## config.mk

```make
export PLATFORM = asap7
export DESIGN_NAME = seg_scan_display_flat
export DESIGN_NICKNAME = d
export VERILOG_FILES = /design/src/rtl/seg_pkg.sv /design/src/rtl/seg_scan_display_if.sv /design/src/rtl/seg_scan_display_scan_tick_gen.sv /design/src/rtl/seg_scan_display.sv /design/src/flat_wrapper.sv
export SDC_FILE = /design/constraint.sdc
export NUM_CORES = 1
export LEC_CHECK = 0
export ABC_AREA = 1
export BUFFER_PORTS_ARGS = -buffer_cell BUFx4_ASAP7_75t_R
export CAP_MARGIN = 20
export CORE_MARGIN = 1
export CORE_UTILIZATION = 45
export CORNER = BC
export DETAILED_ROUTE_END_ITERATION = 10
export GPL_ROUTABILITY_DRIVEN = 1
export PLACE_DENSITY = 0.67
export REMOVE_ABC_BUFFERS = 1
export SYNTH_ARGS = -nofsm -noshare
export SYNTH_HDL_FRONTEND = slang
export SYNTH_SLANG_ARGS = --single-unit
```

## constraint.sdc

```tcl
# times in ps, capacitances in fF
create_clock -name CLK -period 200 [get_ports CLK]
set_input_delay 10 -clock CLK [delete_from_list [all_inputs] [get_ports CLK]]
set_output_delay 10 -clock CLK [all_outputs]
set_load 5 [all_outputs]
```

## src/rtl/seg_pkg.sv

```systemverilog
// Purpose: shared seven-segment encoding for scanned display peripherals.
// Latency: n/a (constants and a pure function).
// Backpressure: n/a.
package seg_pkg;

  // All segments dark, active-high {g,f,e,d,c,b,a}.
  localparam logic [6:0] SEG_OFF = 7'h00;

  // Hex nibble to active-high {g,f,e,d,c,b,a}. 6 keeps segment a, 9 keeps segment d.
  function automatic logic [6:0] hex_to_seg(input logic [3:0] nib);
    logic [6:0] seg;
    case (nib)
      4'h0: seg = 7'h3F;
      4'h1: seg = 7'h06;
      4'h2: seg = 7'h5B;
      4'h3: seg = 7'h4F;
      4'h4: seg = 7'h66;
      4'h5: seg = 7'h6D;
      4'h6: seg = 7'h7D;
      4'h7: seg = 7'h07;
      4'h8: seg = 7'h7F;
      4'h9: seg = 7'h6F;
      4'hA: seg = 7'h77;
      4'hB: seg = 7'h7C;
      4'hC: seg = 7'h39;
      4'hD: seg = 7'h5E;
      4'hE: seg = 7'h79;
      default: seg = 7'h71;
    endcase
    return seg;
  endfunction

endpackage

```

## src/rtl/seg_scan_display_if.sv

```systemverilog
// Purpose: display register side (value/strobe/live controls) plus board pin side of the scanner.
// Latency: n/a (wiring only).
// Backpressure: none; load is a strobe that is always accepted.
interface seg_scan_display_if #(
  parameter int unsigned NUM_DIGITS = 4
);
  logic [4*NUM_DIGITS-1:0] value;
  logic                    load;
  logic [NUM_DIGITS-1:0]   dp_mask;
  logic [NUM_DIGITS-1:0]   digit_en;
  logic                    lz_suppress;
  logic [3:0]              brightness;
  logic [6:0]              sev_seg;
  logic [NUM_DIGITS-1:0]   an;
  logic                    dp;
  logic                    frame_start;

  modport master (
    output value, load, dp_mask, digit_en, lz_suppress, brightness,
    input  sev_seg, an, dp, frame_start
  );

  modport slave (
    input  value, load, dp_mask, digit_en, lz_suppress, brightness,
    output sev_seg, an, dp, frame_start
  );
endinterface

```

## src/rtl/seg_scan_display_scan_tick_gen.sv

```systemverilog
// Purpose: free-running slot divider; tick flags the last cycle of each TICK_DIV-cycle slot.
// Latency: tick is combinational from the registered counter.
// Backpressure: none; runs every cycle.
module scan_tick_gen #(
  parameter int unsigned TICK_DIV = 416667,
  localparam int unsigned CW = (TICK_DIV > 1) ? $clog2(TICK_DIV) : 1
) (
  input  logic          CLK,
  input  logic          rst,
  output logic          tick,
  output logic [CW-1:0] tick_cnt
);

  localparam logic [CW-1:0] LAST_CNT = CW'(TICK_DIV - 1);

  assign tick = (tick_cnt == LAST_CNT);

  // Count 0..TICK_DIV-1 and wrap on the tick cycle.
  always_ff @(posedge CLK) begin
    if (rst) begin
      tick_cnt <= '0;
    end else if (tick) begin
      tick_cnt <= '0;
    end else begin
      tick_cnt <= tick_cnt + 1'b1;
    end
  end

endmodule

```

## src/rtl/seg_scan_display.sv

```systemverilog
// Purpose: multiplexed N-digit seven-segment driver with frame-aligned update, LZ blanking and PWM dimming.
// Latency: pins are registered, one cycle after the scan/PWM state they reflect.
// Backpressure: none; load is always taken into staging and committed at the next frame wrap.
module seg_scan_display #(
  parameter int unsigned NUM_DIGITS = 4,
  parameter int unsigned TICK_DIV   = 416667,
  parameter int unsigned BLANK_CYC  = 64,
  parameter bit          ACTIVE_LOW = 1'b1
) (
  input  logic               CLK,
  input  logic               rst,
  seg_scan_display_if.slave  bus
);
  import seg_pkg::*;

  localparam int unsigned CW = (TICK_DIV > 1) ? $clog2(TICK_DIV) : 1;
  localparam int unsigned IW = (NUM_DIGITS > 1) ? $clog2(NUM_DIGITS) : 1;
  localparam logic [IW-1:0]         LAST_DIGIT = IW'(NUM_DIGITS - 1);
  localparam logic [CW-1:0]         BLANK_END  = CW'(BLANK_CYC);
  localparam logic [6:0]            SEG_POL    = ACTIVE_LOW ? 7'h7F : 7'h00;
  localparam logic [NUM_DIGITS-1:0] AN_POL     = ACTIVE_LOW ? '1 : '0;

  logic                         tick;
  logic [CW-1:0]                tick_cnt;
  logic [IW-1:0]                digit_idx;
  logic [3:0]                   pwm_cnt;
  logic                         wrap;

  logic [NUM_DIGITS-1:0][3:0]   stg_value;
  logic [NUM_DIGITS-1:0]        stg_dp;
  logic [NUM_DIGITS-1:0]        stg_en;
  logic                         pending;
  logic [NUM_DIGITS-1:0][3:0]   sh_value;
  logic [NUM_DIGITS-1:0]        sh_dp;
  logic [NUM_DIGITS-1:0]        sh_en;

  logic [NUM_DIGITS-1:0]        suppressed;
  logic                         slot_on;
  logic [NUM_DIGITS-1:0]        an_act;
  logic [6:0]                   seg_act;
  logic                         dp_act;

  scan_tick_gen #(
    .TICK_DIV (TICK_DIV)
  ) u_tick (
    .CLK      (CLK),
    .rst      (rst),
    .tick     (tick),
    .tick_cnt (tick_cnt)
  );

  assign wrap = tick && (digit_idx == LAST_DIGIT);

  // Step the scanned digit once per slot; PWM phase counter runs every cycle.
  always_ff @(posedge CLK) begin
    if (rst) begin
      digit_idx <= '0;
      pwm_cnt   <= 4'd0;
    end else begin
      if (tick) begin
        digit_idx <= (digit_idx == LAST_DIGIT) ? '0 : digit_idx + 1'b1;
      end
      pwm_cnt <= pwm_cnt + 4'd1;
    end
  end

  // Stage loads; commit to the displayed shadow only at a frame wrap so a frame is never torn.
  always_ff @(posedge CLK) begin
    if (rst) begin
      stg_value <= '0;
      stg_dp    <= '0;
      stg_en    <= '0;
      pending   <= 1'b0;
      sh_value  <= '0;
      sh_dp     <= '0;
      sh_en     <= '0;
    end else begin
      if (bus.load) begin
        stg_value <= bus.value;
        stg_dp    <= bus.dp_mask;
        stg_en    <= bus.digit_en;
      end
      if (wrap) begin
        // A load landing on the wrap cycle bypasses staging and shows in the frame just starting.
        if (bus.load) begin
          sh_value <= bus.value;
          sh_dp    <= bus.dp_mask;
          sh_en    <= bus.digit_en;
        end else if (pending) begin
          sh_value <= stg_value;
          sh_dp    <= stg_dp;
          sh_en    <= stg_en;
        end
        pending <= 1'b0;
      end else if (bus.load) begin
        pending <= 1'b1;
      end
    end
  end

  // Leading-zero map: a digit is blank when it and every higher nibble are zero; digit 0 always shows.
  always_comb begin
    logic zero_run;
    zero_run   = 1'b1;
    suppressed = '0;
    for (int i = int'(NUM_DIGITS) - 1; i >= 0; i--) begin
      zero_run      = zero_run && (sh_value[i] == 4'h0);
      suppressed[i] = bus.lz_suppress && zero_run && (i != 0);
    end
  end

  // Active-high pin values for the current scan position before polarity and registering.
  always_comb begin
    an_act  = '0;
    slot_on = (tick_cnt >= BLANK_END) && (pwm_cnt <= bus.brightness);
    if (slot_on) begin
      an_act[digit_idx] = 1'b1;
    end
    if (sh_en[digit_idx] && !suppressed[digit_idx]) begin
      seg_act = hex_to_seg(sh_value[digit_idx]);
    end else begin
      seg_act = SEG_OFF;
    end
    dp_act = sh_dp[digit_idx];
  end

  // Register pins with board polarity; reset drives everything dark.
  always_ff @(posedge CLK) begin
    if (rst) begin
      bus.sev_seg     <= SEG_POL;
      bus.an          <= AN_POL;
      bus.dp          <= ACTIVE_LOW;
      bus.frame_start <= 1'b0;
    end else begin
      bus.sev_seg     <= seg_act ^ SEG_POL;
      bus.an          <= an_act ^ AN_POL;
      bus.dp          <= dp_act ^ ACTIVE_LOW;
      bus.frame_start <= wrap;
    end
  end

endmodule

```

## src/flat_wrapper.sv

```systemverilog
// flat-port wrapper written by rule: the top's interface ports become plain ports
module seg_scan_display_flat import seg_pkg::*;
#(
  parameter int unsigned NUM_DIGITS = 4,
  parameter int unsigned TICK_DIV   = 416667,
  parameter int unsigned BLANK_CYC  = 64,
  parameter bit          ACTIVE_LOW = 1'b1
)
  (CLK, rst, bus_value, bus_load, bus_dp_mask, bus_digit_en, bus_lz_suppress, bus_brightness, bus_sev_seg, bus_an, bus_dp, bus_frame_start);
  seg_scan_display_if #(.NUM_DIGITS(NUM_DIGITS)) bus_i ();
  input  logic CLK;
  input  logic rst;
  input wire logic [$bits(bus_i.value)-1:0] bus_value;
  input wire logic [$bits(bus_i.load)-1:0] bus_load;
  input wire logic [$bits(bus_i.dp_mask)-1:0] bus_dp_mask;
  input wire logic [$bits(bus_i.digit_en)-1:0] bus_digit_en;
  input wire logic [$bits(bus_i.lz_suppress)-1:0] bus_lz_suppress;
  input wire logic [$bits(bus_i.brightness)-1:0] bus_brightness;
  output wire logic [$bits(bus_i.sev_seg)-1:0] bus_sev_seg;
  output wire logic [$bits(bus_i.an)-1:0] bus_an;
  output wire logic [$bits(bus_i.dp)-1:0] bus_dp;
  output wire logic [$bits(bus_i.frame_start)-1:0] bus_frame_start;
  assign bus_i.value = bus_value;
  assign bus_i.load = bus_load;
  assign bus_i.dp_mask = bus_dp_mask;
  assign bus_i.digit_en = bus_digit_en;
  assign bus_i.lz_suppress = bus_lz_suppress;
  assign bus_i.brightness = bus_brightness;
  assign bus_sev_seg = bus_i.sev_seg;
  assign bus_an = bus_i.an;
  assign bus_dp = bus_i.dp;
  assign bus_frame_start = bus_i.frame_start;
  seg_scan_display #(.NUM_DIGITS(NUM_DIGITS), .TICK_DIV(TICK_DIV), .BLANK_CYC(BLANK_CYC), .ACTIVE_LOW(ACTIVE_LOW)) u_core (.CLK(CLK), .rst(rst), .bus(bus_i));
endmodule
```

==> results.md, run 1 <==
* Outcome: finished, final reports clean
* Area delta synth->final at 19.7%
* Final nets at between 700 and 800
* Reg-to-Reg End: u_core.bus.sev_seg[2]
* Post-synth top area share at between 30% and 40%
* Reg-to-Reg Start: u_core.digit_idx[0]
* Gpl congestion at approximately 0.55
* Leading cell types in the layout, fill and taps excluded: INVx1, DFFHQNx1, NAND2x1, NOR2x1, BUFx4
* Row count at 46
* Vias at 4728
* Die ar. at around 220 µm²
* Die Wd at about 15 µm
* Min Tclk post-route at 194 ps
* DRT antenna net count at 0
* Hold endpoint: u_core.stg_value[15]
* Unrepaired setup endpoints after global routing: false
* Buffers on Ports at 44
* Maximum VDD drop at 5.55 mV
* Synth Instances at approximately 570
* # setup viols final at 0
* Synth cell types at 35
* Total power draw at about 1.3 mW
* Layout Utilization at 55.2%
* Area contributors post-synth: DFFHQNx1, NOR2x1, NAND2x1, NAND3x1, OAI21x1
* Largest net degree at the start of global routing at 42
* DR WL M4 at ~63 µm
* Area leader, netlist: DFFHQNx1
* Drt wl/cell at between 1 and 1.5 µm
* Ys Warns at 1
* Vias/cell at ~6.0
* Yosys reg bits at between 80 and 90
* Detailed Routing Iterations Pass 1 at 3
* Min-delay worst type: in -> reg
* DR iter-0 viols at 84
* Diode count at 0
* Clock Skews at about 3.7 ps
* Vias in the first global route at about 4600
* Leak at a little under 60 nW
* Die height at between 10 and 15 µm
* Num ports at 45
* H-tree Lvls at 3
* M3 WL at about 570 µm
* Worst EP required at 235 ps
* FMAX at just over 5000 MHz
* Half-perimeter wire length after placement at roughly 900 µm
* Max clock buf depth at 2
* Final Hold Fails at 0
* Drc violations at 0
* Critical hold path startpoint: bus_value[15]
* Total grt overflow at 0
* Clock latency on the worst-skew pair at 50 ps
* Share of cells above drive strength 1 at 33.7%
* Clk pin slew, worst setup/hold paths at ~23 ps
* CTS Buf Count at 9
* Kind of critical path: reg -> reg
* Max_cap viols at 0
* Gr usage total at ~7%
* Root Buffer: BUFx4
* Mean Syn Cell Area at between 0.1 and 0.15 µm²
* Worst Tran Pin Value at 90.1 ps
* Core area at roughly 160 µm²
* Pwr dens at ~15000 nW/µm²
* Reg2Reg Setup Slack at 6 ps
* Hold Path Depth at 5
* Critical path peak fanout at 10
* Most common cell after layout, fill and taps aside: INVx1
* Final Slew Violations at 0
* Top Metal Used: M5
* Tcrit/Tclk final at a little over nine tenths
* Worst setup SP type: register
* CP arrival at between 200 and 250 ps
* TritonCTS clock tree: done
* CP endpoint kind: register
* First-pass GRT wire length at around 2000 µm
* Initial Util at 46.1%
* Post-Syn Area at approximately 72 µm²
* DRT M2 WL at roughly 500 µm
* Rel. slew slack at 71.8%
* Clk sinks at 87
* Post-Route WL at 1150 µm
* Post-synthesis sequential area ratio at between 30% and 40%
* Number of cells on the worst reg-to-reg path at 7
==> cell families (layout without fill, tap and decap cells) <==
group | Yosys count | in the layout | synth area share, %
AOI/OAI and AO/OA | 129 | 129 | 20.1
xor gates and xnor gates | 2 | 2 | 0.443
buffers and inverters | 129 | 253 | 10.3
DFF | 87 | 87 | 35.1
and+or+nand+nor | 224 | 224 | 34.1
==> layer usage <==
| metal | track usage, % | up-vias |
|---|---|---|
| M1 | - | 2044 |
| M2 | 16.1 | 2498 |
| M3 | 14.1 | 149 |
| M4 | 1.95 | 37 |
| M5 | 2.19 | 0 |
| M6 | 0 | 0 |
| M7 | 0 | - |
==> how the worst max path moves through the flow <==
stage                   startpoint               endpoint  slack, ps  cells after the start
6_report       u_core.digit_idx[0]  u_core.bus.sev_seg[2]          6                      7
5_1_grt        u_core.digit_idx[1]  u_core.bus.sev_seg[0]       0.07                      8
4_1_cts        u_core.digit_idx[0]  u_core.bus.sev_seg[0]       -0.2                      9
3_5_place_dp   u_core.digit_idx[0]  u_core.bus.sev_seg[0]          3                      9
3_3_place_gp   u_core.digit_idx[0]  u_core.bus.sev_seg[0]          8                      9
2_1_floorplan       u_core.pending     u_core.sh_value[0]        -65                      5
==> critical path, cell delays in order (launching register included) <==
cell	delay, ps
DFFHQNx1	41
BUFx6f	19
INVx4	14
NOR2x1	15
AO22x1	25
OAI21x1	11
NOR2x1	33
NAND2x1	20
==> synth_stat cells, drive strengths merged <==
| library cell | n |
|---|---|
| OR4 | 2 |
| NAND3 | 35 |
| AND2 | 11 |
| DFFHQN | 87 |
| AOI21 | 38 |
| NOR3 | 5 |
| AND3 | 28 |
| OAI21 | 44 |
| OA21 | 30 |
| AO22 | 5 |
| NAND2 | 68 |
| AOI22 | 2 |
| OA22 | 1 |
| AO21 | 8 |
| BUF | 26 |
| OR2 | 2 |
| AND4 | 6 |
| XOR2 | 2 |
| NOR2 | 67 |
| INV | 103 |
| OAI22 | 1 |
==> timing repair <==
action | 4_1_cts | 5_1_grt
hold buffers | 42 | 6
endpoints found under the setup margin | 2 | 11
pin swaps | 2 | 2
endpoints found under the hold margin | 38 | 6
resized for setup | 0 | 2
cloned | 0 | 0
setup buffers | 1 | 8
==> power breakdown <==
group          internal, mW  switching (mW)
clock                 0.193           0.249
sequential            0.665         0.00699
combinational        0.0729          0.0801
total                 0.931           0.336
==> sequential cells by signal, summed over array words and instances (netlist names) <==
signal and cells:
u_core.u_tick.tick_cnt 19, u_core.sh_value 16, u_core.stg_value 16, u_core.bus.sev_seg 7, u_core.bus.an 4, u_core.pwm_cnt 4
u_core.sh_dp 4, u_core.sh_en 4, u_core.stg_dp 4, u_core.stg_en 4, u_core.digit_idx 2, u_core.bus.dp 1
u_core.bus.frame_start 1, u_core.pending 1
==> through the flow <==
stage | hold WS [ps] | setup TNS [ps] | instances | setup WS, ps | cell area (µm²)
finish | 0.466 | 0 | 787 | 5.66 | 86.6
global route | 0.392 | 0 | 787 | 0.0730 | 86.6
CTS | 0.0457 | -0.233 | 773 | -0.233 | 85.3
detailed placement | 35.0 | 0 | 714 | 2.84 | 80.3
global placement | 35.2 | 0 | 714 | 7.83 | 80.3
floorplan | 4.73 | -1764 | 545 | -64.8 | 69.8
==> area by class of cell <==
| type | count | area (µm²) |
|---|---|---|
| well taps | 92 | 2.68 |
| clock buffers | 11 | 1.39 |
| inverters | 103 | 4.90 |
| flip-flops and latches | 87 | 25.4 |
| repair buffers | 134 | 12.2 |
| multi-input cells | 355 | 39.6 |
| clock inverters | 5 | 0.467 |
| fillers | 852 | 70.3 |
Power figures use the tool's default switching activity.
==> run 2, diff against run 1 <==
--- a/config.mk
+++ b/config.mk
@@ -8,12 +8,15 @@
 export ABC_AREA = 1
 export BUFFER_PORTS_ARGS = -buffer_cell BUFx4_ASAP7_75t_R
 export CAP_MARGIN = 20
+export CELL_PAD_IN_SITES_DETAIL_PLACEMENT = 0
+export CELL_PAD_IN_SITES_GLOBAL_PLACEMENT = 1
 export CORE_MARGIN = 1
 export CORE_UTILIZATION = 45
 export CORNER = BC
 export DETAILED_ROUTE_END_ITERATION = 10
 export GPL_ROUTABILITY_DRIVEN = 1
-export PLACE_DENSITY = 0.67
+export MAX_ROUTING_LAYER = M5
+export PLACE_DENSITY_LB_ADDON = 0.1
 export REMOVE_ABC_BUFFERS = 1
 export SYNTH_ARGS = -nofsm -noshare
 export SYNTH_HDL_FRONTEND = slang
==> constraint.sdc (replaced) <==
# times in ps, capacitances in fF
create_clock -name CLK -period 210 [get_ports CLK]
set_input_delay 10.5 -clock CLK [delete_from_list [all_inputs] [get_ports CLK]]
set_output_delay 10.5 -clock CLK [all_outputs]
set_load 5 [all_outputs]
==> run 2 against run 1 <==
- via count is 2.3% lower
- largest cell class unchanged
- global-route usage is 2.3 points higher
- cell area is 3.3% lower
- highest routed layer unchanged
- flip-flop and latch count stayed put
- critical path depth is 2 higher
- maximum frequency is 3.7% lower
- non-clock buffer count is 30 lower
- sequential power is 4.6% lower
- total power is 6.2% lower
- final cell count is 3.9% lower
==> results.md, run 2 (synthesized netlist as in run 1, its figures left out) <==
* Worst EP required at 245 ps (+10 ps)
* Initial Util at 46.1% (unchanged)
* Share of cells above drive strength 1 at 30.4% (-3.2 points)
* Buffers on Ports at 44 (unchanged)
* Largest net degree at the start of global routing at 35 (-17%)
* Die Wd at 14.7 µm (unchanged)
* Setup ws final at 8.23 ps (+2.57 ps)
* Switching part of the total at 25.0% (-1.5 points)
* Layout Utilization at 53.4% (-1.8 points)
* Leading cell types in the layout, fill and taps excluded: INVx1, DFFHQNx1, NOR2x1, NAND2x1, BUFx4
* Kind of critical path: reg -> reg
* Min Tclk post-route at 202 ps (+7.43 ps)
* Cell Int Power at 0.892 mW (-4.3%)
* Worst setup SP type: register
* Fillers at 824 (-3.3%)
* Most common cell after layout, fill and taps aside: INVx1
* Gpl congestion at 0.590 (+7.2%)
* Multi-input gate area at 39.6 µm² (-0.15%)
* DR iter-0 viols at 41 (-51%)
* Clk pin slew, worst setup/hold paths at 20 ps (-3 ps)
* FMAX at 4960 MHz (-3.7%)
* Vias at 4619 (-2.3%)
* Detailed Routing Iterations Pass 1 at 3 (unchanged)
* Rel. slew slack at 67.2% (-4.6 points)
* Cell Chain, Critical Path: BUFx6f, NOR2x1, OAI21x1, NAND2x2, INVx1, NAND2x1, AND2x2, OAI21x1, NAND2x1
* Leak at 55.2 nW (-5.6%)
* Outcome: finished, final reports clean
* Max clock buf depth at 2 (unchanged)
* Clock power frac at 34.5% (-0.4 points)
* Logic pwr share at 11.6% (-0.5 points)
* Final nets at 692 (-4.2%)
* Row count at 46 (unchanged)
* Gr usage total at 9.34% (+2.3 points)
* Drt wl/cell at 1.54 µm (+5.4%)
* Final Hold Fails at 0 (unchanged)
* Clk sinks at 87 (unchanged)
* Psw at 0.297 mW (-12%)
* Area delta synth->final at 15.8%
* CP endpoint kind: register
* Num ports at 45 (unchanged)
* Maximum VDD drop at 5.82 mV (+4.9%)
* Critical path peak fanout at 11 (+1)
* Core area at 157 µm² (unchanged)
* Tcrit/Tclk final at 96.1% (-1.1 points)
* Sequential Power Share at 54.0% (+1.0 points)
* Min-delay worst type: in -> reg
* Die height at 14.7 µm (unchanged)
* # setup viols final at 0 (unchanged)
* CP arrival at 237 ps (+7 ps)
* H-tree Lvls at 3 (unchanged)
* Root Buffer: BUFx4
* Max FFs per register at 19 (unchanged)
* Pre-CTS setup slack at -0.146 ps (-2.99 ps)
* Max_cap viols at 0 (unchanged)
* Worst Tran Pin Value at 105 ps (+14.7 ps)
* CTS Buf Count at 9 (unchanged)
* Diode count at 0 (unchanged)
* Total grt overflow at 0 (unchanged)
* Clock Skews at 2.87 ps (-0.811 ps)
* WP buf/inv at 2 (unchanged)
* Biggest regs: u_core.u_tick.tick_cnt x19, u_core.sh_value x16, u_core.stg_value x16
* Pwr dens at 14200 nW/µm² (-3.1%)
* Drc violations at 0 (unchanged)
* First-pass GRT wire length at 2020 µm (+0.45%)
* Clock latency on the worst-skew pair at 48 ps (-2 ps)
* Biggest register: u_core.u_tick.tick_cnt
* Max stage delay cell, worst path: DFFHQNx2
* FF/Latch Area at 25.4 µm² (unchanged)
* Vias/cell at 6.11 (+1.7%)
* Post-Route WL at 1170 µm (+1.2%)
* Critical path's largest stage delay at 57 ps (+16 ps)
* Half-perimeter wire length after placement at 874 µm (-2.6%)
* Final Slew Violations at 0 (unchanged)
* TritonCTS clock tree: done
* DRT antenna net count at 0 (unchanged)
* Vias in the first global route at 4504 (-3.1%)
* Unrepaired setup endpoints after global routing: false
* Die ar. at 216 µm² (unchanged)
* Top delay family on crit path: simple AND/OR/NAND/NOR gates
==> run 2: changes by cell type in the layout (fill, tap and decap cells not counted), sizes merged <==
cell	before	now
BUF	145	117
INV	108	105
==> run 2: power by group through the flow <==
stage	combinational [mW]	clock, mW	sequential, mW
after floorplan	0.0743	0	0.665
after global placement	0.124	0	0.665
after detailed placement	0.125	0	0.665
after CTS	0.138	0.416	0.641
after global routing	0.144	0.434	0.641
final	0.138	0.409	0.641
==> run 2: area by class of cell <==
type / count / area share (%)
timing repair buffer: 104 / 11.3
multi-input combinational: 355 / 47.2
clock buffer: 13 / 1.93
inverter: 103 / 5.85
sequential: 87 / 30.3
tap: 92 / 3.20
clock inverter: 2 / 0.174
==> run 2: final timing paths <==
path,from,to,slack [ps],depth (start not counted)
hold / removal,bus_value[5],u_core.stg_value[5],2,5
setup / recovery,u_core.digit_idx[0],u_core.bus.sev_seg[2],8,9
hold reg to reg,u_core.sh_en[1],u_core.sh_en[1],43,3
setup reg to reg,u_core.digit_idx[0],u_core.bus.sev_seg[2],8,9
==> run 2: through the flow <==
stage                     power (mW)  cell area [µm²]  cells  TNS [ps]  hold slack (ps)
after floorplan                0.739             69.8    545     -1434             5.23
after global placement         0.790             79.4    706         0             35.7
after detailed placement       0.790             79.4    706    -0.146             36.1
after CTS                       1.20             83.5    752         0            0.336
after global routing            1.22             83.8    756         0            0.265
final                           1.19             83.8    756         0             1.87
==> run 2: what timing repair did <==
item | 4_1_cts | 5_1_grt
endpoints found under the setup margin | 3 | 3
setup buffers | 0 | 1
resized for setup | 1 | 0
hold endpoints to repair | 37 | 3
hold buffers | 31 | 3
==> run 2: per-layer routing <==
metal | wire length, µm | vias up | track usage (%)
M7 | 0 | - | -
M6 | 0 | 0 | -
M5 | 38 | 0 | 2.62
M4 | 51 | 36 | 1.71
M3 | 555 | 119 | 13.9
M2 | 520 | 2481 | 16.8
M1 | - | 1983 | -
==> run 2: worst reg2reg max path, stage by stage, from the launching register on <==
cell and delay, ps:
DFFHQNx2 57, BUFx6f 24, NOR2x1 13, OAI21x1 11, NAND2x2 18, INVx1 15, NAND2x1 18, AND2x2 18
OAI21x1 8, NAND2x1 9
==> run 3, diff against run 2 <==
--- a/config.mk
+++ b/config.mk
@@ -11,7 +11,7 @@
 export CELL_PAD_IN_SITES_DETAIL_PLACEMENT = 0
 export CELL_PAD_IN_SITES_GLOBAL_PLACEMENT = 1
 export CORE_MARGIN = 1
-export CORE_UTILIZATION = 45
+export CORE_UTILIZATION = 48
 export CORNER = BC
 export DETAILED_ROUTE_END_ITERATION = 10
 export GPL_ROUTABILITY_DRIVEN = 1
==> run 3 against run 2 <==
- clock power is 5.6% higher
- sequential share of layout area decreased by 0.52 points
- register-to-register slack worse by 2 ps
- non-clock buffer count is 16 higher
- highest routed layer unchanged
==> results.md, run 3 (synthesized netlist as in run 1, its figures left out) <==
* Fillers at 812 (-1.5%)
* Biggest register: u_core.u_tick.tick_cnt
* Worst Tran Pin Value at 104 ps (-0.309 ps)
* Clk pin slew, worst setup/hold paths at 20 ps (about the same)
* TritonCTS clock tree: done
* Die Wd at 14.3 µm (-2.7%)
* Clock Skews at 3.98 ps (+1.11 ps)
* Multi-input gate area at 39.6 µm² (+0.15%)
* Max stage delay cell, worst path: DFFHQNx2
* Initial Util at 48.8% (+2.7 points)
* Root Buffer: BUFx4
* Post-Route WL at 1130 µm (-2.7%)
* Outcome: finished, final reports clean
* Clock latency on the worst-skew pair at 49 ps (about the same)
* Kind of critical path: reg -> reg
* Critical path's largest stage delay at 59 ps (+2 ps)
* Logic pwr share at 11.8% (+0.2 points)
* First-pass GRT wire length at 1970 µm (-2.3%)
* DR iter-0 viols at 51 (+24%)
* Non-filler cells, final at 771 (+2.0%)
* Critical path peak fanout at 11 (unchanged)
* Buffers on Ports at 44 (unchanged)
* Leak at 56.4 nW (+2.3%)
* Pwr dens at 14300 nW/µm² (+0.59%)
* Biggest regs: u_core.u_tick.tick_cnt x19, u_core.sh_value x16, u_core.stg_value x16
* Total grt overflow at 0 (unchanged)
* Die ar. at 204 µm² (-5.4%)
* Vias at 4615 (-0.087%)
* Min Tclk post-route at 204 ps (+2.09 ps)
* Switching part of the total at 25.5% (+0.55 points)
* Half-perimeter wire length after placement at 867 µm (-0.79%)
* Psw at 0.310 mW (+4.6%)
* CP arrival at 242 ps (+5 ps)
* Final nets at 708 (+2.3%)
* Reg2Reg Setup Slack at 6 ps (-2 ps)
* # setup viols final at 0 (unchanged)
* Cell Int Power at 0.906 mW (+1.6%)
* Area delta synth->final at 17.8%
* Worst setup SP type: register
* Vias in the first global route at 4501 (-0.067%)
* Number of cells on the worst reg-to-reg path at 9 (unchanged)
* Worst hold slack at 2.43 ps (+0.558 ps)
* Hold Path Depth at 5 (unchanged)
* Tcrit/Tclk final at 97.1% (+1.0 points)
* Core area at 148 µm² (-5.5%)
* Gr usage total at 9.33% (-0.012 points)
* Drc violations at 0 (unchanged)
* Diode count at 0 (unchanged)
* Detailed Routing Iterations Pass 1 at 3 (unchanged)
* H-tree Lvls at 3 (unchanged)
* Clock power frac at 35.5% (+1.0 points)
* Rel. slew slack at 67.3% (+0.096 points)
* Gpl congestion at 0.587 (-0.49%)
* Row count at 45 (-2.2%)
* CP endpoint kind: register
* Maximum VDD drop at 4.37 mV (-25%)
* Max FFs per register at 19 (unchanged)
* Drt wl/cell at 1.47 µm (-4.6%)
* Max_cap viols at 0 (unchanged)
* FF/Latch Area at 25.4 µm² (unchanged)
* Sequential Power Share at 52.7% (-1.3 points)
* Clk sinks at 87 (unchanged)
* CTS Buf Count at 9 (unchanged)
* Die height at 14.3 µm (-2.7%)
* FMAX at 4910 MHz (-1.0%)
* Post-route cell area at 85.2 µm² (+1.8%)
* Placed inst area at 79.5 µm² (about the same)
* Most common cell after layout, fill and taps aside: INVx1
* Final Slew Violations at 0 (unchanged)
* Final Hold Fails at 0 (unchanged)
* Cell Chain, Critical Path: BUFx6f, NOR2x1, OAI21x1, NAND2x2, INVx1, NAND2x1, AND2x2, OAI21x1, NAND2x1
* Largest net degree at the start of global routing at 31 (-11%)
* Dpl cells at 704 (-0.28%)
* Min-delay worst type: in -> reg
* DRT antenna net count at 0 (unchanged)
* Worst EP required at 248 ps (+3 ps)
* Num ports at 45 (unchanged)
* Share of cells above drive strength 1 at 32.3% (+1.9 points)
* Max clock buf depth at 2 (unchanged)
* Leading cell types in the layout, fill and taps excluded: INVx1, DFFHQNx1, NAND2x1, NOR2x1, BUFx4
* Vias/cell at 5.99 (-2.0%)
[run 3: power groups by stage]
stage	clock [mW]	sequential, mW	combinational [mW]
3_5_place_dp	0	0.665	0.125
2_1_floorplan	0	0.665	0.0743
4_1_cts	0.440	0.641	0.144
5_1_grt	0.458	0.641	0.151
3_3_place_gp	0	0.665	0.124
6_report	0.432	0.641	0.144
[run 3: layout make-up]
type / instances / area share [%]
sequential: 87 / 29.8
tap: 90 / 3.08
clock buffer: 13 / 1.95
timing repair buffer: 120 / 12.7
clock inverter: 3 / 0.308
multi-input combinational: 355 / 46.5
inverter: 103 / 5.75
[run 3: path summary, 6_finish.rpt]
kind / from / endpoint
max reg2reg: u_core.digit_idx[0] / u_core.bus.sev_seg[2]
max: u_core.digit_idx[0] / u_core.bus.sev_seg[2]
min reg2reg: u_core.sh_dp[2] / u_core.sh_dp[2]
min: bus_value[2] / u_core.stg_value[2]
[run 3: metal layers]
layer | global-route usage [%] | part of all wire (%) | wire length (µm)
M2 | 16.9 | 45 | 515
M3 | 14.0 | 48 | 545
M4 | 1.64 | 3.5 | 40
M5 | 2.53 | 2.7 | 31
M6 | - | 0 | 0
M7 | - | 0 | 0
[run 3: stage by stage]
step / worst slack [ps] / power (mW) / TNS (ps) / utilization, %
2_1_floorplan: -54.8 / 0.739 / -1434 / -
3_3_place_gp: 4.22 / 0.790 / 0 / 53.6
3_5_place_dp: -0.786 / 0.791 / -0.786 / 53.6
4_1_cts: 4.87 / 1.22 / 0 / 57.1
5_1_grt: -0.455 / 1.25 / -0.565 / 57.5
6_report: 6.14 / 1.22 / 0 / 57.5
[run 3: critical path, delay by kind of cell, from the launching register on]
kind,cells,cell delay [ps]
flops,1,59
buf+inv,2,38
compound gates,2,18
simple gates,5,74
[run 3: what timing repair did]
action,4_1_cts,5_1_grt
setup buffers,0,3
endpoints found under the hold margin,33,3
hold buffers,45,3
resized for setup,1,1
pin swaps,0,3
setup endpoints to repair,4,4
